This design was run with modified .lib files in place of the original ASAP7 PDK's. Gate delays, capacitances and power were changed (see the excerpt below), so these are not the results of the original ASAP7. The PDK's .lef, .gds and wire RC files are unchanged.

===== src/rtl/if_fetch_stage.sv =====
// if_fetch_stage: PC owner and req/ack instruction fetch feeding decode, with skid buffer and branch redirect
// Optional feature: define IF_STALL_CNT_EN to add the stall_cycles counter output.
module if_fetch_stage #(
    parameter logic [31:0] RESET_PC  = 32'h0000_0000,
    parameter logic [31:0] PC_INC    = 32'd4,
    parameter logic [31:0] NOP_INSTR = 32'h0000_0000
) (
    input  logic        clk,
    input  logic        rst,
    input  logic        freeze,
    input  logic        branch_taken,
    input  logic [31:0] branch_addr,
    output logic        imem_req,
    output logic [31:0] imem_addr,
    input  logic        imem_ack,
    input  logic [31:0] imem_rdata,
    output logic [31:0] if_pc,
    output logic [31:0] if_instruction,
    output logic        if_valid
`ifdef IF_STALL_CNT_EN
    ,
    output logic [31:0] stall_cycles
`endif
);

    typedef enum logic [1:0] {FETCH, FULL, DRAIN} state_t;

    state_t      state_q, state_d;
    logic [31:0] fetch_pc_q, fetch_pc_d;
    logic [31:0] addr_q, addr_d;
    logic        skid_valid_q, skid_valid_d;
    logic [31:0] skid_pc_q, skid_pc_d;
    logic [31:0] skid_instr_q, skid_instr_d;
    logic        out_valid_q, out_valid_d;
    logic [31:0] out_pc_q, out_pc_d;
    logic [31:0] out_instr_q, out_instr_d;
    logic        load;
    logic [31:0] next_pc;

    assign load    = !freeze || !out_valid_q;
    assign next_pc = fetch_pc_q + PC_INC;

    // State and datapath registers; reset abandons any outstanding request
    always_ff @(posedge clk) begin
        if (rst) begin
            state_q      <= FETCH;
            fetch_pc_q   <= RESET_PC;
            addr_q       <= RESET_PC;
            skid_valid_q <= 1'b0;
            skid_pc_q    <= 32'd0;
            skid_instr_q <= NOP_INSTR;
            out_valid_q  <= 1'b0;
            out_pc_q     <= 32'd0;
            out_instr_q  <= NOP_INSTR;
        end else begin
            state_q      <= state_d;
            fetch_pc_q   <= fetch_pc_d;
            addr_q       <= addr_d;
            skid_valid_q <= skid_valid_d;
            skid_pc_q    <= skid_pc_d;
            skid_instr_q <= skid_instr_d;
            out_valid_q  <= out_valid_d;
            out_pc_q     <= out_pc_d;
            out_instr_q  <= out_instr_d;
        end
    end

    // Next state: a branch with an unacked request must drain it before refetching
    always_comb begin
        state_d = state_q;
        case (state_q)
            FETCH: begin
                if (branch_taken) state_d = imem_ack ? FETCH : DRAIN;
                else if (imem_ack && !load) state_d = FULL;
            end
            FULL:    state_d = (branch_taken || load) ? FETCH : FULL;
            DRAIN:   state_d = imem_ack ? FETCH : DRAIN;
            default: state_d = FETCH;
        endcase
    end

    // Datapath: PC advance, skid capture/release and output register loading
    always_comb begin
        fetch_pc_d   = fetch_pc_q;
        addr_d       = addr_q;
        skid_valid_d = skid_valid_q;
        skid_pc_d    = skid_pc_q;
        skid_instr_d = skid_instr_q;
        out_valid_d  = out_valid_q;
        out_pc_d     = out_pc_q;
        out_instr_d  = out_instr_q;
        if (branch_taken) begin
            fetch_pc_d   = branch_addr;
            skid_valid_d = 1'b0;
            out_valid_d  = 1'b0;
            out_instr_d  = NOP_INSTR;
            if (state_q == FULL || imem_ack) addr_d = branch_addr;
        end else begin
            case (state_q)
                FETCH: begin
                    if (imem_ack) begin
                        fetch_pc_d = next_pc;
                        if (load) begin
                            addr_d      = next_pc;
                            out_valid_d = 1'b1;
                            out_pc_d    = next_pc;
                            out_instr_d = imem_rdata;
                        end else begin
                            skid_valid_d = 1'b1;
                            skid_pc_d    = next_pc;
                            skid_instr_d = imem_rdata;
                        end
                    end else if (load) begin
                        out_valid_d = 1'b0;
                        out_instr_d = NOP_INSTR;
                    end
                end
                FULL: begin
                    if (load) begin
                        out_valid_d  = skid_valid_q;
                        out_pc_d     = skid_pc_q;
                        out_instr_d  = skid_instr_q;
                        skid_valid_d = 1'b0;
                        addr_d       = fetch_pc_q;
                    end
                end
                DRAIN: begin
                    if (imem_ack) addr_d = fetch_pc_q;
                    if (load) begin
                        out_valid_d = 1'b0;
                        out_instr_d = NOP_INSTR;
                    end
                end
                default: ;
            endcase
        end
    end

    // Outputs: request is suppressed while reset is held and while the skid is full
    always_comb begin
        imem_req       = !rst && (state_q != FULL);
        imem_addr      = addr_q;
        if_pc          = out_pc_q;
        if_instruction = out_instr_q;
        if_valid       = out_valid_q;
    end

`ifdef IF_STALL_CNT_EN
    logic [31:0] stall_q, stall_d;

    // Stall counter: memory wait cycles plus cycles the output is held by freeze
    always_comb stall_d = stall_q + 32'((imem_req && !imem_ack) || (freeze && out_valid_q));

    // Stall counter register
    always_ff @(posedge clk) stall_q <= rst ? 32'd0 : stall_d;

    assign stall_cycles = stall_q;
`endif

endmodule


===== config.mk =====
export PLATFORM = asap7
export DESIGN_NAME = if_fetch_stage
export DESIGN_NICKNAME = d
export VERILOG_FILES = /design/src/rtl/if_fetch_stage.sv
export SDC_FILE = /design/constraint.sdc
export NUM_CORES = 1
export LEC_CHECK = 0
export ABC_CLOCK_PERIOD_IN_PS = 429
export BC_NLDM_LIB_FILES = /design/modified/asap7sc7p5t_AO_RVT_FF_nldm_211120.lib /design/modified/asap7sc7p5t_INVBUF_RVT_FF_nldm_220122.lib /design/modified/asap7sc7p5t_OA_RVT_FF_nldm_211120.lib /design/modified/asap7sc7p5t_SIMPLE_RVT_FF_nldm_211120.lib /design/modified/asap7sc7p5t_SEQ_RVT_FF_nldm_220123.lib
export BUFFER_PORTS_ARGS = -buffer_cell BUFx2_ASAP7_75t_R
export CAP_MARGIN = 30
export CORE_ASPECT_RATIO = 0.5
export CORE_MARGIN = 1
export CORE_UTILIZATION = 30
export CORNER = BC
export CTS_BUF_LIST = BUFx4_ASAP7_75t_R BUFx8_ASAP7_75t_R
export CTS_CLUSTER_SIZE = 40
export DETAILED_ROUTE_END_ITERATION = 6
export GPL_TIMING_DRIVEN = 0
export MAX_ROUTING_LAYER = M5
export SYNTH_ARGS = -nofsm -noshare
export SYNTH_HDL_FRONTEND = slang
export SYNTH_SLANG_ARGS = --single-unit

===== constraint.sdc =====
# times in ps, capacitances in fF
create_clock -name clk -period 429 [get_ports clk]
set_input_delay 21.45 -clock clk [delete_from_list [all_inputs] [get_ports clk]]
set_output_delay 21.45 -clock clk [all_outputs]
set_load 2 [all_outputs]

===== asap7_excerpts/config.mk =====
# Excerpt of asap7/config.mk
# The design's config.mk overrides what is set with ?=.
export DONT_USE_CELLS          = *x1p*_ASAP7* *xp*_ASAP7*
export DONT_USE_CELLS          += SDF* ICG*
export IO_PLACER_H             ?= M4
export IO_PLACER_V             ?= M5
export PLACE_DENSITY ?= 0.60
export MIN_ROUTING_LAYER       ?= M2
export MIN_CLK_ROUTING_LAYER   ?= M4
export MAX_ROUTING_LAYER       ?= M7

===== asap7_excerpts/tech.lef =====
# Excerpt of asap7/lef/asap7_tech_1x_201209.lef
LAYER M1
  TYPE ROUTING ;
  DIRECTION VERTICAL ;
  PITCH 0.036 ;
  WIDTH 0.018 ;
END M1
LAYER M2
  TYPE ROUTING ;
  DIRECTION HORIZONTAL ;
  WIDTH 0.018 ;
  PITCH 0.045 0.036 ;
END M2
LAYER M3
  TYPE ROUTING ;
  DIRECTION VERTICAL ;
  PITCH 0.036 ;
  WIDTH 0.018 ;
END M3
LAYER M4
  TYPE ROUTING ;
  DIRECTION HORIZONTAL ;
  PITCH 0.048 ;
  WIDTH 0.024 ;
END M4
LAYER M5
  TYPE ROUTING ;
  DIRECTION VERTICAL ;
  PITCH 0.048 ;
  WIDTH 0.024 ;
END M5
LAYER M6
  TYPE ROUTING ;
  DIRECTION HORIZONTAL ;
  PITCH 0.064 ;
  WIDTH 0.032 ;
END M6
LAYER M7
  TYPE ROUTING ;
  DIRECTION VERTICAL ;
  PITCH 0.064 ;
  WIDTH 0.032 ;
  TYPE ROUTING ;
  DIRECTION VERTICAL ;
END M7
# Excerpt of asap7/lef/asap7sc7p5t_28_R_1x_220121a.lef
SITE asap7sc7p5t
  CLASS CORE ;
  SIZE 0.054 BY 0.270 ;
END asap7sc7p5t

===== asap7_excerpts/setRC.tcl =====
# Excerpt of asap7/setRC.tcl
# Resistance in kohm and capacitance in fF, per um of wire. Final timing uses extracted values instead.
set_layer_rc -layer M2 -resistance 4.62311E-02 -capacitance 1.84542E-01
set_layer_rc -layer M3 -resistance 3.63251E-02 -capacitance 1.53955E-01
set_layer_rc -layer M4 -resistance 2.03083E-02 -capacitance 1.89434E-01
set_layer_rc -layer M5 -resistance 1.93005E-02 -capacitance 1.71593E-01
set_layer_rc -layer M6 -resistance 1.18619E-02 -capacitance 1.76146E-01
set_layer_rc -layer M7 -resistance 1.25311E-02 -capacitance 1.47030E-01
set_wire_rc -signal -resistance 3.23151E-02 -capacitance 1.73323E-01
set_wire_rc -clock -resistance 5.13971E-02 -capacitance 1.44549E-01

===== asap7_excerpts/modified/cells.lib =====
/* modified .lib: these are not the original PDK's values */
/* Excerpt of the modified library that the flow read. Cells: for some kinds of gate, the type with
   the most instances after synthesis (run 1). It also covers part of the worst setup path after
   layout (run 1). Delay tables are given for some arcs of that path, cut to the rows and columns
   near its slews and loads. Further tables are examples, with their first few index points only.
   Units and nominal conditions, the same in each file, are given once. Other cells, attributes and
   tables are omitted. */
/* /design/modified/asap7sc7p5t_AO_RVT_FF_nldm_211120.lib (modified) */
library (asap7sc7p5t_AO_RVT_FF_nldm_211120) {
  delay_model : table_lookup;
  capacitive_load_unit (1,ff);
  leakage_power_unit : "1pW";
  time_unit : "1ps";
  voltage_unit : "1V";
  nom_voltage : 0.77;
  lu_table_template (delay_template_7x7_x1) {
    variable_1 : input_net_transition;
    variable_2 : total_output_net_capacitance;
  }
  cell (AO21x1_ASAP7_75t_R) {
    area : 0.08748;
    leakage_power () {
      value : 57.4106;
    }
    pin (Y) {
      direction : output;
      function : "(A1 * A2) + (B)";
      timing () {
        related_pin : "A1";
        timing_sense : positive_unate;
        timing_type : combinational;
        cell_rise (delay_template_7x7_x1) {
          index_1 ("5, 10, 20");
          index_2 ("0.72, 1.44");
          values ( \
            "17.4738, 20.6974", \
            "18.718, 21.9468", \
            "20.778, 24.0659" \
          );
        }
      }
    }
    pin (A1) {
      direction : input;
      capacitance : 0.861811;
      rise_capacitance : 0.861811;
      fall_capacitance : 0.85012;
    }
    pin (A2) {
      direction : input;
      capacitance : 0.8815;
      rise_capacitance : 0.8815;
      fall_capacitance : 0.881261;
    }
    pin (B) {
      direction : input;
      capacitance : 0.881904;
      rise_capacitance : 0.871277;
      fall_capacitance : 0.881904;
    }
  }
}
/* /design/modified/asap7sc7p5t_INVBUF_RVT_FF_nldm_220122.lib (modified) */
library (asap7sc7p5t_INVBUF_RVT_FF_nldm_211120) {
  lu_table_template (delay_template_7x7_x1) {
    variable_1 : input_net_transition;
    variable_2 : total_output_net_capacitance;
  }
  power_lut_template (power_template_7x7_x1) {
    variable_1 : input_transition_time;
    variable_2 : total_output_net_capacitance;
  }
  cell (BUFx2_ASAP7_75t_R) {
    area : 0.0729;
    leakage_power () {
      value : 57.4059;
    }
    pin (Y) {
      direction : output;
      function : "A";
      timing () {
        related_pin : "A";
        timing_sense : positive_unate;
        timing_type : combinational;
        cell_rise (delay_template_7x7_x1) {
          index_1 ("5, 10, 20");
          index_2 ("1.44, 2.88, 5.76");
          values ( \
            "17.4529, 20.5983, 26.1758", \
            "19.55, 22.6874, 28.2683", \
            "23.2665, 26.3843, 31.951" \
          );
        }
      }
    }
    pin (A) {
      direction : input;
      capacitance : 0.646287;
      rise_capacitance : 0.646287;
      fall_capacitance : 0.645911;
    }
  }
  cell (BUFx3_ASAP7_75t_R) {
    area : 0.08748;
    pin (Y) {
      direction : output;
      function : "A";
      timing () {
        related_pin : "A";
        timing_sense : positive_unate;
        timing_type : combinational;
        cell_rise (delay_template_7x7_x1) {
          index_1 ("20, 40, 80, 160");
          index_2 ("11.52, 23.04, 46.08");
          values ( \
            "34.8956, 48.8864, 76.6375", \
            "40.007, 53.9358, 81.7017", \
            "46.5742, 60.5866, 88.3589", \
            "54.9722, 68.89, 96.7794" \
          );
        }
      }
    }
    pin (A) {
      direction : input;
      capacitance : 0.776735;
      rise_capacitance : 0.77657;
      fall_capacitance : 0.776735;
    }
  }
  cell (INVx1_ASAP7_75t_R) {
    area : 0.04374;
    leakage_power () {
      value : 25.1145;
    }
    pin (Y) {
      direction : output;
      function : "!A";
      timing () {
        related_pin : "A";
        timing_sense : negative_unate;
        timing_type : combinational;
        cell_fall (delay_template_7x7_x1) {
          index_1 ("10, 20, 40");
          index_2 ("1.44, 2.88, 5.76");
          values ( \
            "12.2225, 17.5093, 27.6809", \
            "15.6467, 22.1127, 32.7238", \
            "20.0457, 28.7892, 41.9648" \
          );
        }
      }
      internal_power () {
        related_pin : "A";
        rise_power (power_template_7x7_x1) {
          index_1 ("5, 10");
          index_2 ("0.72, 1.44, 2.88");
          values ( \
            "0.13738, 0.141489, 0.14486", \
            "0.132274, 0.134746, 0.137249" \
          );
        }
      }
    }
    pin (A) {
      direction : input;
      capacitance : 0.916179;
      rise_capacitance : 0.916129;
      fall_capacitance : 0.916179;
    }
  }
}
/* /design/modified/asap7sc7p5t_OA_RVT_FF_nldm_211120.lib (modified) */
library (asap7sc7p5t_OA_RVT_FF_nldm_211120) {
  lu_table_template (delay_template_7x7_x1) {
    variable_1 : input_net_transition;
    variable_2 : total_output_net_capacitance;
  }
  power_lut_template (power_template_7x7_x1) {
    variable_1 : input_transition_time;
    variable_2 : total_output_net_capacitance;
  }
  cell (OA211x2_ASAP7_75t_R) {
    area : 0.11664;
    leakage_power () {
      value : 64.8233;
    }
    pin (Y) {
      direction : output;
      function : "(A1 * B * C) + (A2 * B * C)";
      timing () {
        related_pin : "A1";
        timing_sense : positive_unate;
        timing_type : combinational;
        cell_rise (delay_template_7x7_x1) {
          index_1 ("5, 10");
          index_2 ("1.44, 2.88");
          values ( \
            "19.5526, 22.4659", \
            "20.9865, 23.8032" \
          );
        }
      }
      internal_power () {
        related_pin : "C";
        when : "(!A1 * A2 * B)";
        rise_power (power_template_7x7_x1) {
          index_1 ("5, 10");
          index_2 ("1.44, 2.88, 5.76");
          values ( \
            "0.287826, 0.295351, 0.306932", \
            "0.285157, 0.292427, 0.304108" \
          );
        }
      }
    }
    pin (A1) {
      direction : input;
      capacitance : 0.687281;
      rise_capacitance : 0.681532;
      fall_capacitance : 0.687281;
    }
    pin (A2) {
      direction : input;
      capacitance : 0.724432;
      rise_capacitance : 0.723985;
      fall_capacitance : 0.724432;
    }
    pin (B) {
      direction : input;
      capacitance : 0.555012;
      rise_capacitance : 0.555012;
      fall_capacitance : 0.54647;
    }
    pin (C) {
      direction : input;
      capacitance : 0.568021;
      rise_capacitance : 0.568021;
      fall_capacitance : 0.55771;
    }
  }
}
/* /design/modified/asap7sc7p5t_SIMPLE_RVT_FF_nldm_211120.lib (modified) */
library (asap7sc7p5t_SIMPLE_RVT_FF_nldm_250407) {
  lu_table_template (delay_template_7x7) {
    variable_1 : input_net_transition;
    variable_2 : total_output_net_capacitance;
  }
  cell (AND2x2_ASAP7_75t_R) {
    area : 0.08748;
    cell_leakage_power : 67.6282;
    leakage_power () {
      value : 67.6282;
    }
    pin (Y) {
      direction : output;
      function : "(A * B)";
      timing () {
        related_pin : "B";
        timing_sense : positive_unate;
        timing_type : combinational;
        cell_rise (delay_template_7x7) {
          index_1 ("20, 40, 80");
          index_2 ("1.44, 2.88");
          values ( \
            "23.9027, 27.1017", \
            "28.416, 31.6796", \
            "34.2874, 37.6108" \
          );
        }
      }
    }
    pin (A) {
      direction : input;
      capacitance : 0.780427;
      rise_capacitance : 0.780427;
      fall_capacitance : 0.764846;
    }
    pin (B) {
      direction : input;
      capacitance : 0.796275;
      rise_capacitance : 0.795072;
      fall_capacitance : 0.796275;
    }
  }
  cell (NAND2x1_ASAP7_75t_R) {
    area : 0.08748;
    cell_leakage_power : 41.623;
    leakage_power () {
      value : 41.623;
    }
    pin (Y) {
      direction : output;
      function : "(!A) + (!B)";
      timing () {
        related_pin : "B";
        timing_sense : negative_unate;
        timing_type : combinational;
        cell_rise (delay_template_7x7) {
          index_1 ("40, 80, 160");
          index_2 ("1.44, 2.88, 5.76");
          values ( \
            "21.0676, 28.2706, 39.5393", \
            "28.6058, 38.0484, 52.9649", \
            "39.7463, 52.3216, 71.9525" \
          );
        }
      }
    }
    pin (A) {
      direction : input;
      capacitance : 1.46741;
      rise_capacitance : 1.46741;
      fall_capacitance : 1.42162;
    }
    pin (B) {
      direction : input;
      capacitance : 1.46955;
      rise_capacitance : 1.46736;
      fall_capacitance : 1.46955;
    }
  }
  cell (NOR2x1_ASAP7_75t_R) {
    area : 0.08748;
    cell_leakage_power : 21.5603;
    leakage_power () {
      value : 21.5603;
    }
    pin (Y) {
      direction : output;
      function : "(!A * !B)";
      timing () {
        related_pin : "A";
        timing_sense : negative_unate;
        timing_type : combinational;
        cell_rise (delay_template_7x7) {
          index_1 ("5, 10");
          index_2 ("0.72, 1.44, 2.88");
          values ( \
            "10.8458, 13.8654, 19.7715", \
            "12.7939, 15.91, 21.8456" \
          );
        }
      }
    }
    pin (A) {
      direction : input;
      capacitance : 1.45985;
      rise_capacitance : 1.41069;
      fall_capacitance : 1.45985;
    }
    pin (B) {
      direction : input;
      capacitance : 1.47961;
      rise_capacitance : 1.47961;
      fall_capacitance : 1.47699;
    }
  }
  cell (OR2x2_ASAP7_75t_R) {
    area : 0.08748;
    cell_leakage_power : 74.7593;
    leakage_power () {
      value : 74.7593;
    }
    pin (Y) {
      direction : output;
      function : "(A) + (B)";
      timing () {
        related_pin : "A";
        timing_sense : positive_unate;
        timing_type : combinational;
        cell_rise (delay_template_7x7) {
          index_1 ("5, 10, 20");
          index_2 ("1.44, 2.88");
          values ( \
            "13.4267, 15.6407", \
            "14.8937, 17.102", \
            "17.6587, 19.8669" \
          );
        }
      }
    }
    pin (A) {
      direction : input;
      capacitance : 0.67746;
      rise_capacitance : 0.662583;
      fall_capacitance : 0.67746;
    }
    pin (B) {
      direction : input;
      capacitance : 0.67501;
      rise_capacitance : 0.67501;
      fall_capacitance : 0.674336;
    }
  }
  cell (XNOR2x2_ASAP7_75t_R) {
    area : 0.16038;
    cell_leakage_power : 57.1151;
    leakage_power () {
      value : 57.1151;
    }
    pin (Y) {
      direction : output;
      function : "(A * B) + (!A * !B)";
      timing () {
        related_pin : "A";
        timing_sense : non_unate;
        timing_type : combinational;
        cell_rise (delay_template_7x7) {
          index_1 ("5, 10, 20");
          index_2 ("1.44, 2.88, 5.76");
          values ( \
            "20.5279, 22.7727, 26.8028", \
            "21.6718, 23.9219, 27.9479", \
            "23.6738, 25.921, 29.9574" \
          );
        }
      }
    }
    pin (A) {
      direction : input;
      capacitance : 1.21211;
      rise_capacitance : 1.20493;
      fall_capacitance : 1.21211;
    }
    pin (B) {
      direction : input;
      capacitance : 1.13606;
      rise_capacitance : 1.13606;
      fall_capacitance : 1.0284;
    }
  }
}
/* /design/modified/asap7sc7p5t_SEQ_RVT_FF_nldm_220123.lib (modified) */
library (asap7sc7p5t_SEQ_RVT_FF_nldm_220123) {
  lu_table_template (delay_template_7x7) {
    variable_1 : input_net_transition;
    variable_2 : total_output_net_capacitance;
  }
  power_lut_template (passive_power_template_7x1) {
    variable_1 : input_transition_time;
  }
  cell (DFFHQNx1_ASAP7_75t_R) {
    area : 0.2916;
    leakage_power () {
      value : 66.3071;
    }
    pin (QN) {
      direction : output;
      function : "IQN";
      timing () {
        related_pin : "CLK";
        timing_sense : non_unate;
        timing_type : rising_edge;
        cell_rise (delay_template_7x7) {
          index_1 ("20, 40");
          index_2 ("1.44, 2.88");
          values ( \
            "38.7515, 43.8705", \
            "42.2407, 47.3579" \
          );
        }
      }
    }
    pin (CLK) {
      direction : input;
      capacitance : 0.595091;
      rise_capacitance : 0.589892;
      fall_capacitance : 0.595091;
      internal_power () {
        when : "(!D * !QN)";
        fall_power (passive_power_template_7x1) {
          index_1 ("5, 10");
          values ( \
            "1.08031, 1.07159" \
          );
        }
      }
    }
    pin (D) {
      direction : input;
      capacitance : 0.708339;
      rise_capacitance : 0.708339;
      fall_capacitance : 0.705952;
    }
    ff (IQN,IQNN) {
      clocked_on : "CLK";
      next_state : "!D";
    }
  }
}

The following results are with the modified .lib, not the original.
* Word-level counts from Yosys, hierarchy flattened
Cells that the tools add are included.
** Storage, ports and cells
- Logic and storage cells :: 79
- Flip-flop bits (word level) :: 196
- Bits of input ports :: 69
- Output and inout bits :: 98
** Operators by class
- Bitwise logic cells :: 2
- Reduce and logical (&&, ||, !) cells :: 22
- Mux-type cells :: 31
- Equal/unequal tests :: 14
- Add/sub/neg operators :: 1
** Operators by type and width (number)
- 2-to-1 mux 32 bit :: 14
- case mux 32 bit (3 select lines) :: 2
- case mux 32 bit (2 select lines) :: 1
- adder 32 x 3 -> 32 bit (second input constant) :: 1
- != test 3 bit (second input constant) :: 6
- 2-to-1 mux 1 bit :: 8
- != test 2 bit (second input constant) :: 4
- AND reduction 4 bit :: 2
- 2-to-1 mux 2 bit :: 3
- case mux 2 bit (3 select lines) :: 1
- AND reduction 6 bit :: 1
- nonzero test 2 bit :: 3
- AND reduction 5 bit :: 1
- logical NOT 1 bit :: 4
- != test 2 x 1 -> 1 bit (second input constant) :: 2
- nonzero test 4 bit :: 1
- logical OR 1 bit :: 3
- case mux 1 bit (3 select lines) :: 1
- AND reduction 3 bit :: 1
- nonzero test 3 bit :: 1
- == test 2 x 1 -> 1 bit (second input constant) :: 1
- == test 2 bit (second input constant) :: 1
- logical AND 1 bit :: 2
- logical NOT 2 bit :: 1
- other kinds (4) :: 5

* Logic depth before layout (Yosys ltp)
Gate-level depths: netlist (run 1).
- Word-level depth :: 7
- Gate-level depth with buffers :: 9
- Depth with buffers taken out :: 6

* Worst setup path after synthesis (run 1)
OpenSTA, ideal clock, no wires.
- Path kind :: register -> register
- Start point :: register fetch_pc_q[10]
- End point :: register skid_pc_q[31]
- Setup slack :: 162.6 ps
- Period minus slack after synthesis :: 266.4 ps
- Library setup time :: 10.7 ps
- Data required time :: 418.3 ps
- Stages on the path, launching flop included :: 8
- Arrival :: 255.8 ps
- Cell sequence :: DFFHQNx1 OR5x1 OR2x4 BUFx12f NOR2x1 AND2x2 XNOR2x2 AO22x1
** Between the ends
- Longest elaborated chain between the ends :: 1
** Ends and longest elaborated chain
- start: declaration :: RTL line 29 : logic [31:0] fetch_pc_q, fetch_pc_d;
- start signal: assignment :: RTL line 57 : fetch_pc_q <= fetch_pc_d;
- adder 32 x 3 -> 32 bit :: RTL line 41 : assign next_pc = fetch_pc_q + PC_INC;
- end signal: assignment :: RTL line 60 : skid_pc_q <= skid_pc_d;
- end: declaration :: RTL line 32 : logic [31:0] skid_pc_q, skid_pc_d;
No other way between the ends.
A chain may end at the register's enable or synchronous reset.

* Final worst setup path (run 1)
- Start point :: register state_q[0]
- End point :: output port imem_req
** Between the ends
- Longest elaborated chain between the ends :: 2
** Ends and longest elaborated chain
- start: declaration :: RTL line 28 : state_t state_q, state_d;
- start signal: assignment :: RTL line 56 : state_q <= state_d;
- != test 2 x 1 -> 1 bit :: RTL line 141 : imem_req = !rst && (state_q != FULL);
- logical AND 1 bit :: RTL line 141
- end: declaration :: RTL line 13 : output logic imem_req,
No other way between the ends.

* Use of the excerpt's cells after synthesis (run 1)
** Instances and area
- DFFHQNx1 :: number 196, total area 57.154 um2
- INVx1 :: number 162, total area 7.086 um2
- OA211x2 :: number 126, total area 14.697 um2
- BUFx2 :: number 77, total area 5.613 um2
- AO21x1 :: number 64, total area 5.599 um2
- NAND2x1 :: number 64, total area 5.599 um2
- AND2x2 :: number 48, total area 4.199 um2
- OR2x2 :: number 42, total area 3.674 um2
- NOR2x1 :: number 24, total area 2.100 um2
- XNOR2x2 :: number 23, total area 3.689 um2
- BUFx3 :: number 17, total area 1.487 um2
- other types (31) :: number 285, total area 34.700 um2
- all cells :: number 1128, total area 145.596 um2

* Worst setup path after layout (run 1), arc by arc
With extracted wires. A load is pins plus wire; the timer also models wire resistance, so a delay can differ from the table's value at that load.
** Start of the path
- Path kind :: register -> output
- Launch clock arrival :: 74.9 ps
** Arcs
- DFFHQNx1 :: pins CLK to QN, edges rise to rise, wire delay to the input 0.0 ps, input transition 25.2 ps, fanout 3, output load 2.66 fF, cell delay 43.9 ps
- INVx1 :: pins A to Y, edges rise to fall, wire delay to the input 0.2 ps, input transition 23.4 ps, fanout 3, output load 2.30 fF, cell delay 20.4 ps
- BUFx2 :: pins A to Y, edges fall to fall, wire delay to the input 0.1 ps, input transition 26.1 ps, fanout 10, output load 10.85 fF, cell delay 41.7 ps
- NAND2x1 :: pins B to Y, edges fall to rise, wire delay to the input 0.9 ps, input transition 44.5 ps, fanout 5, output load 5.64 fF, cell delay 39.9 ps
- BUFx3 :: pins A to Y, edges rise to rise, wire delay to the input 1.2 ps, input transition 54.1 ps, fanout 10, output load 16.88 fF, cell delay 44.6 ps
- BUFx3 :: pins A to Y, edges rise to rise, wire delay to the input 2.7 ps, input transition 56.4 ps, fanout 10, output load 12.63 fF, cell delay 42.7 ps
- AND2x2 :: pins B to Y, edges rise to rise, wire delay to the input 3.0 ps, input transition 42.6 ps, fanout 1, output load 0.86 fF, cell delay 27.5 ps
- BUFx2 :: pins A to Y, edges rise to rise, wire delay to the input 0.1 ps, input transition 9.7 ps, fanout 1, output load 2.23 fF, cell delay 21.0 ps
** End of the path
- Arrival :: 364.8 ps
- Data required time :: 407.5 ps
- Setup slack :: 42.7 ps

The following results are with the modified .lib, not the original.
==> flow_metrics.env, run 1 <==
export IMPL_status="complete, no violations"
export IMPL_diodes=0
export IMPL_yosys_area_top_type="DFFHQNx1"
export IMPL_fmax_mhz=2589
export IMPL_drive_gt1_share_pct=47.90
export IMPL_wl_per_cell_um=2.674
export IMPL_crit_chain="INVx1 -> BUFx2 -> NAND2x1 -> BUFx3 -> BUFx3 -> AND2x2 -> BUFx2"
export IMPL_viasPerCell=7.674
export IMPL_synth_fa_ha_area_share_pct=0
export IMPL_drt_first_iter_violations=310
export IMPL_portBuffers=163
export IMPL_ys_warn_count=1
export IMPL_grt_setup_unrepaired="no"
export IMPL_skew_ps=6.037
export IMPL_rows=57
export IMPL_groute_usage_overall_pct=10.99
export IMPL_synth_seq_cells=196
export IMPL_async_flop_share_pct=0
export IMPL_slew_violations=0
export IMPL_start_kind="flop"
export IMPL_initial_core_util_pct=30.42
export IMPL_netlist_top_cells_count="DFFHQNx1, INVx1, OA211x2, BUFx2"
export IMPL_max_stage_delay_ps=45
export IMPL_gp_congestion=0.6604
export IMPL_seq_area_frac_synth_pct=39.25
export IMPL_cts_resized_gates=0
export IMPL_design_area_um2=172.2
export IMPL_finalCriticalPeriod_ps=386.3
export IMPL_hold_path_class="input port to flop"
export IMPL_dieArea_um2=582.8
export IMPL_cts_buffers=17
export IMPL_synth_xor_area_share_pct=3.194
export IMPL_synth_compound_area_share_pct=31.34
export IMPL_path_max_fanout=10
export IMPL_whs_ps=3.174
export IMPL_drv_cap=0
export IMPL_finalCritPeriodShare_pct=90.04
export IMPL_postCtsSetupBuffers=0
export IMPL_syn_inst=1128
export IMPL_wl_um=4145
export IMPL_relSlewSlack_pct=60.60
export IMPL_power_density_nw_per_um2=11680
export IMPL_synth_comb_area_leader="compound AO/OA/AOI/OAI gates"
export IMPL_syn_num_nets=1197
export IMPL_die_h_um=17.58
export IMPL_synthSimpleGateAreaFrac_pct=15.62
export IMPL_finalSetupViolCount=0
export IMPL_required_ps=408
export IMPL_first_global_vias=10780
export IMPL_grt_max_degree=18
export IMPL_antenna_left=0
export IMPL_vias=11890
export IMPL_clockBufferDepth=2
export IMPL_clock_sinks=196
export IMPL_ir_worst_vdd_mv=3.505
export IMPL_drt_pre_antenna_iters=4
export IMPL_cts_tree="built"
export IMPL_setup_tns_ps=0
export IMPL_tightest_slew_ps=126.1
export IMPL_seq_area_um2=57.15
export IMPL_multiInputGateArea_um2=73.03
export IMPL_fin_nets=1463
export IMPL_crit_path_end_kind="primary output"
export IMPL_avgSynthCellArea_um2=0.1291
export IMPL_hold_viol=0
export IMPL_grt_pass1_wl_um=6011
export IMPL_core_area_um2=478.7
export IMPL_crit_family="buffers and inverters"
export IMPL_drc_errors=0
export IMPL_netlist_area_um2=145.6
export IMPL_clk_pin_slew_ps=25
export IMPL_cp_slowest_cell="BUFx3"
export IMPL_worstSetupPathType="flop to primary output"
export IMPL_p_leak_nw=61.82
export IMPL_root_buffer="BUFx8"
export IMPL_cts_hold_buf=84
export IMPL_worst_endpoint_arrival_ps=365
export IMPL_synth_top_area_share_pct=39.25
export IMPL_ys_types=42
export IMPL_die_w_um=33.16
export IMPL_synthTopCellsByArea="DFFHQNx1, OA211x2, INVx1"
export IMPL_dpl_instance_area_um2=161.6
export IMPL_htree_num_levels=4
export IMPL_grt_remaining_overflow=0
export IMPL_worst_path_buf_inv=5
export IMPL_synth_flop_cell="DFFHQNx1"
export IMPL_dp_hpwl_um=3095
export IMPL_yosysMostFrequentCell="DFFHQNx1"
export IMPL_pin_count=167
export IMPL_clock_latency_ps=75
export IMPL_fillCellCount=2318
export IMPL_syn_to_final_growth_pct=18.28
[final cells by class]
| cell class | instances | area share [%] |
|---|---|---|
| clock buffer | 19 | 1.930 |
| tap | 143 | 2.421 |
| buffer | 100 | 4.733 |
| timing repair buffer | 247 | 10.46 |
| clock inverter | 13 | 0.6435 |
| multi-input combinational | 667 | 42.41 |
| sequential | 196 | 33.19 |
| inverter | 165 | 4.216 |
[worst register-to-register path, delay by kind of cell (launching register included)]
kind                   cells  stage delay (ps)
AOI/OAI and AO/OA          1               22
buffers and inverters      4              153
and+or+nand+nor            2               77
DFF                        1               44
[final timing paths]
check,cells after the start,slack (ps),from,endpoint
worst max-delay path,7,43,state_q[0],imem_req
worst min-delay path,5,3,branch_addr[2],fetch_pc_q[2]
worst min register to register,1,48,if_pc[13],if_pc[13]
worst max register to register,7,122,state_q[0],if_pc[29]
[cells by family after synthesis]
group / Yosys count
AO/OA/AOI/OAI: 387
buffers and inverters: 265
XOR/XNOR: 29
flip-flops: 196
AND/OR/NAND/NOR: 251
[routing by layer]
layer / wire, um / track usage [%] / vias to the layer above
M7: 0 / - / -
M6: 0 / - / 0
M5: 187 / 2.436 / 0
M4: 287 / 2.038 / 205
M3: 2098 / 18.35 / 741
M2: 1572 / 18.01 / 6499
M1: - / - / 4449
[power by group]
group	switching, mW	internal (mW)
logic	0.169	0.170
registers	0.0226	1.07
clock network	0.307	0.277
total	0.499	1.51
[sequential cells by signal (all words and copies together) (netlist names)]
register,flops
if_valid,1
state_q,2
skid_valid_q,1
skid_pc_q,32
imem_addr,32
skid_instr_q,32
if_pc,32
if_instruction,32
fetch_pc_q,32
[through the flow]
| stage | cells | utilization, % | setup WS (ps) | power [mW] |
|---|---|---|---|---|
| after floorplan | 1128 | - | 162.6 | 1.365 |
| after CTS | 1550 | 35.97 | 43.61 | 2.013 |
| after global routing | 1550 | 35.97 | 33.60 | 2.046 |
| after global placement | 1434 | 33.77 | 125.5 | 1.447 |
| final | 1550 | 35.97 | 42.71 | 2.011 |
| after detailed placement | 1434 | 33.77 | 126.4 | 1.446 |
[cells in the final DEF (no fill, tap or decap), types with 34 or more instances in the layout]
master      n
AND2x2     48
AO21x1     64
AO22x1     40
AO32x1     37
BUFx2     324
DFFHQNx1  196
INVx1     162
NAND2x1    64
OA211x2   126
OR2x2      42
OR3x1      34
No activity file was read; power rests on OpenSTA's default activity.
==> run 2, diff against run 1 <==
- CORE_ASPECT_RATIO: 0.5 -> not set
The following results are with the modified .lib, not the original.
==> run 2 against run 1 <==
Effect of this change: wire length increased by 3.9%; via count decreased by 1.3%; clock skew grew 0.68 ps; fmax fell by 0.96%; sequential power is essentially flat; largest cell class unchanged; highest routed layer unchanged.
==> flow_metrics.env, run 2 (synthesis gave the netlist of run 1 again) <==
export IMPL_status="complete, no violations"
export IMPL_core_area_um2=480.7
export IMPL_max_stage_delay_ps=48
export IMPL_hold_viol=0
export IMPL_cts_resized_gates=0
export IMPL_skew_ps=6.715
export IMPL_htree_num_levels=4
export IMPL_clock_sinks=196
export IMPL_required_ps=408
export IMPL_p_leak_nw=61.63
export IMPL_crit_path_end_kind="primary output"
export IMPL_drive_gt1_share_pct=47.87
export IMPL_cp_slowest_cell="BUFx3"
export IMPL_cts_tree="built"
export IMPL_hold_end="fetch_pc_q[10]"
export IMPL_slew_violations=0
export IMPL_initial_core_util_pct=30.29
export IMPL_r2r_end="if_pc[29]"
export IMPL_gp_congestion=0.6366
export IMPL_grt_max_degree=18
export IMPL_pin_count=167
export IMPL_grtUsagem4_pct=3.000
export IMPL_relSlewSlack_pct=60.89
export IMPL_tightest_slew_ps=125.1
export IMPL_clk_pin_slew_ps=26
export IMPL_antenna_left=0
export IMPL_clock_latency_ps=75
export IMPL_ir_worst_vdd_mv=5.460
export IMPL_diodes=0
export IMPL_cts_buffers=17
export IMPL_drv_cap=0
export IMPL_viasPerCell=7.487
export IMPL_rows=81
export IMPL_wl_um=4308
export IMPL_start_kind="flop"
export IMPL_finalCritPeriodShare_pct=90.92
export IMPL_drt_pre_antenna_iters=4
export IMPL_hold_path_class="input port to flop"
export IMPL_fmax_mhz=2564
export IMPL_globalRoute_busiestLayer="M2"
export IMPL_cts_hold_buf=83
export IMPL_grt_pass1_wl_um=6259
export IMPL_worstSetupPathType="flop to primary output"
export IMPL_r2r_cells=7
export IMPL_design_area_um2=172.4
export IMPL_finalSetupViolCount=0
export IMPL_dp_hpwl_um=3255
export IMPL_setup_tns_ps=0
export IMPL_syn_to_final_growth_pct=18.44
export IMPL_finalCriticalPeriod_ps=390.0
export IMPL_power_density_nw_per_um2=11510
export IMPL_drc_errors=0
export IMPL_final_cell_mix="BUFx2, DFFHQNx1, INVx1"
export IMPL_r2r_slack_ps=118
export IMPL_r2r_start="state_q[0]"
export IMPL_grt_remaining_overflow=0
export IMPL_dpl_instance_area_um2=162.2
export IMPL_vias=11740
export IMPL_die_h_um=24.03
export IMPL_grt_setup_unrepaired="no"
export IMPL_fin_nets=1462
export IMPL_first_global_vias=10490
export IMPL_groute_usage_overall_pct=11.50
export IMPL_min_path_cells=5
export IMPL_final_common_cell="BUFx2"
export IMPL_portBuffers=163
export IMPL_worst_endpoint_arrival_ps=369
export IMPL_drt_first_iter_violations=260
export IMPL_postCtsSetupBuffers=0
export IMPL_dieArea_um2=577.4
export IMPL_crit_chain="INVx1 -> BUFx2 -> NAND2x1 -> BUFx3 -> BUFx3 -> AND2x2 -> BUFx2"
export IMPL_root_buffer="BUFx8"
export IMPL_hold_path_startpoint="branch_addr[10]"
export IMPL_clockBufferDepth=2
export IMPL_m2_usage_pct=21.91
export IMPL_wl_per_cell_um=2.747
export IMPL_die_w_um=24.03
export IMPL_grtUsagem3_pct=16.92
export IMPL_path_max_fanout=10
[run 2: worst max path at each step]
stage | start | endpoint | slack [ps] | cells past startpoint
3_3_place_gp | state_q[0] | imem_req | 119 | 7
2_1_floorplan | fetch_pc_q[10] | skid_pc_q[31] | 163 | 7
5_1_grt | state_q[0] | imem_req | 24 | 7
3_5_place_dp | state_q[0] | imem_req | 117 | 7
4_1_cts | state_q[0] | imem_req | 35 | 7
6_report | state_q[0] | imem_req | 39 | 7
[run 2: power breakdown]
part / total [mW] / internal [mW] / leakage (nW) / switching (mW)
Combinational: 0.340 / 0.170 / 45.2 / 0.170
Clock: 0.556 / 0.251 / 2.37 / 0.305
Sequential: 1.09 / 1.07 / 14.1 / 0.0223
Total: 1.98 / 1.49 / 61.6 / 0.498
[run 2: layout make-up]
type | instances | area [um^2]
well taps | 162 | 4.724
flip-flops and latches | 196 | 57.15
fillers | 2261 | 308.2
multi-input cells | 667 | 73.03
inverters | 165 | 7.261
clock buffers | 17 | 2.974
plain buffers | 100 | 8.150
clock inverters | 15 | 1.210
repair buffers | 246 | 17.93
[run 2: routing by layer]
layer	part of all wire [%]	wire, um
M7	0	0
M6	0	0
M5	1.6	68
M4	10	435
M3	46	1990
M2	42	1813
[run 2: per-stage QoR]
stage	power [mW]	util (%)	worst slack, ps	std cells	hold WS [ps]
floorplan	1.365	-	162.6	1128	33.04
global placement	1.447	33.75	119.1	1453	47.49
detailed placement	1.448	33.75	117.5	1453	47.04
CTS	1.990	35.88	35.11	1568	1.580
global route	2.023	35.88	24.27	1568	0.9777
finish	1.985	35.88	38.97	1568	3.059
[run 2: worst max-delay path, delay by kind of cell (launching register included)]
family	cells	cell delay, ps
flip-flops	1	43
AND/OR/NAND/NOR	2	70
buffers and inverters	5	177
==> run 3, diff against run 2 <==
--- a/config.mk
+++ b/config.mk
@@ -11,5 +11,5 @@
 export CAP_MARGIN = 30
 export CORE_MARGIN = 1
-export CORE_UTILIZATION = 30
+export CORE_UTILIZATION = 50
 export CORNER = BC
 export CTS_BUF_LIST = BUFx4_ASAP7_75t_R BUFx8_ASAP7_75t_R
@@ -18,4 +18,5 @@
 export GPL_TIMING_DRIVEN = 0
 export MAX_ROUTING_LAYER = M5
+export PLACE_DENSITY = 0.73
 export SYNTH_ARGS = -nofsm -noshare
 export SYNTH_HDL_FRONTEND = slang
==> constraint.sdc (replaced) <==
# times in ps, capacitances in fF
create_clock -name clk -period 429 [get_ports clk]
set_input_delay 42.9 -clock clk [delete_from_list [all_inputs] [get_ports clk]]
set_output_delay 42.9 -clock clk [all_outputs]
set_load 2 [all_outputs]
The following results are with the modified .lib, not the original.
==> run 3 against run 2 <==
Effect of this change: critical path depth stayed put; core utilization up 25 points; register-to-register slack better by 15 ps; clock power up 8.6%; sequential cell count unchanged; sequential share of layout area unchanged; critical path type unchanged; largest power group unchanged.
==> flow_metrics.env, run 3 (synthesis gave the netlist of run 1 again) <==
export IMPL_crit_path_end_kind="primary output"
export IMPL_r2r_slack_ps=133
export IMPL_rows=62
export IMPL_grt_pass1_wl_um=5715
export IMPL_place_inst=1415
export IMPL_power_density_nw_per_um2=11760
export IMPL_initial_core_util_pct=51.13
export IMPL_pin_count=167
export IMPL_clock_latency_ps=90
export IMPL_final_common_cell="BUFx2"
export IMPL_syn_to_final_growth_pct=18.44
export IMPL_finalCriticalPeriod_ps=411.1
export IMPL_clockBufferDepth=2
export IMPL_start_kind="flop"
export IMPL_antenna_left=0
export IMPL_wl_um=3828
export IMPL_drt_pre_antenna_iters=4
export IMPL_viasPerCell=7.691
export IMPL_slew_violations=0
export IMPL_grt_setup_unrepaired="no"
export IMPL_worstSetupPathType="flop to primary output"
export IMPL_multiInputGateArea_um2=73.09
export IMPL_total_power_mw=2.028
export IMPL_skew_ps=6.318
export IMPL_wl_per_cell_um=2.518
export IMPL_p_leak_nw=61.74
export IMPL_htree_num_levels=4
export IMPL_status="complete, no violations"
export IMPL_fin_nets=1452
export IMPL_die_h_um=19.06
export IMPL_worst_endpoint_arrival_ps=368
export IMPL_finalCritPeriodShare_pct=95.82
export IMPL_gp_congestion=0.7387
export IMPL_final_util_pct=60.56
export IMPL_clock_sinks=196
export IMPL_setup_tns_ps=0
export IMPL_required_ps=386
export IMPL_fmax_mhz=2433
export IMPL_dieArea_um2=363.4
export IMPL_clk_pin_slew_ps=26
export IMPL_relSlewSlack_pct=60.48
export IMPL_tightest_slew_ps=126.5
export IMPL_first_global_vias=10710
export IMPL_crit_chain="INVx1 -> BUFx2 -> NAND2x2 -> BUFx3 -> BUFx3 -> AND2x2 -> BUFx2"
export IMPL_cts_buffers=17
export IMPL_grt_remaining_overflow=0
export IMPL_die_w_um=19.06
export IMPL_groute_usage_overall_pct=16.30
export IMPL_drv_cap=0
export IMPL_portBuffers=163
export IMPL_cp_slowest_cell="DFFHQNx1"
export IMPL_drc_errors=0
export IMPL_worst_path_buf_inv=5
export IMPL_stdcell_count=1520
export IMPL_core_area_um2=284.7
export IMPL_cts_tree="built"
export IMPL_diodes=0
export IMPL_seq_area_um2=57.15
export IMPL_max_stage_delay_ps=44
export IMPL_finalSetupViolCount=0
export IMPL_path_max_fanout=10
export IMPL_drt_first_iter_violations=337
export IMPL_vias=11690
export IMPL_hold_path_class="input port to flop"
export IMPL_final_cell_mix="BUFx2, DFFHQNx1, INVx1"
export IMPL_ir_worst_vdd_mv=4.315
export IMPL_grt_max_degree=21
export IMPL_dp_hpwl_um=2834
export IMPL_whs_ps=1.820
export IMPL_root_buffer="BUFx4"
export IMPL_fillCellCount=1605
export IMPL_drive_gt1_share_pct=47.56
export IMPL_hold_viol=0
export IMPL_crit_family="buffers and inverters"
[run 3: cell types whose count changed in the layout (fill, tap and decap cells not counted), sizes merged]
cell,delta
INV,-7
CKINVDC,+7
BUF,-10
[run 3: timing repair]
item | in CTS | in global routing
hold buffers | 73 | 0
resized for setup | 0 | 1
endpoints found under the setup margin | 0 | 1
setup buffers | 0 | 0
hold endpoints to repair | 65 | 0
[run 3: final timing paths]
check,start,cells past startpoint,end
worst max-delay path,state_q[0],7,imem_req
worst min register to register,if_pc[6],1,if_pc[6]
worst max register to register,state_q[1],8,imem_addr[25]
worst min-delay path,branch_addr[22],4,fetch_pc_q[22]
[run 3: through the flow]
| step | worst slack (ps) | instance area, um^2 |
|---|---|---|
| finish | 17.94 | 172.4 |
| global placement | 95.33 | 161.1 |
| detailed placement | 95.37 | 161.1 |
| CTS | 7.447 | 172.4 |
| floorplan | 159.9 | 145.6 |
| global route | 7.169 | 172.4 |
[run 3: report_power, final]
group / switching, mW / internal (mW) / total, mW
Combinational: 0.166 / 0.168 / 0.334
Sequential: 0.0228 / 1.07 / 1.09
Clock: 0.346 / 0.259 / 0.604
[run 3: area by class of cell]
| cell class | count | area share (%) |
|---|---|---|
| Multi-Input combinational cell | 667 | 42.39 |
| Sequential cell | 196 | 33.14 |
| Timing Repair Buffer | 236 | 9.977 |
| Buffer | 100 | 4.726 |
| Inverter | 165 | 4.211 |
| Tap cell | 124 | 2.097 |
| Clock inverter | 15 | 1.776 |
| Clock buffer | 17 | 1.683 |
[run 3: worst register-to-register path: stages (launching register included)]
cell and delay, ps:
DFFHQNx1 41, BUFx3 35, OR2x2 24, OA31x2 25, OAI22x1 19, BUFx3 42, BUFx3 44, AO21x1 37
AOI21x1 16
[run 3: layer usage]
layer	up-vias	global-route usage, %	wire, um
M5	0	2.255	94
M3	833	26.10	1865
M7	-	-	0
M4	108	3.268	399
M1	4427	-	-
M6	0	-	0
M2	6322	28.93	1468
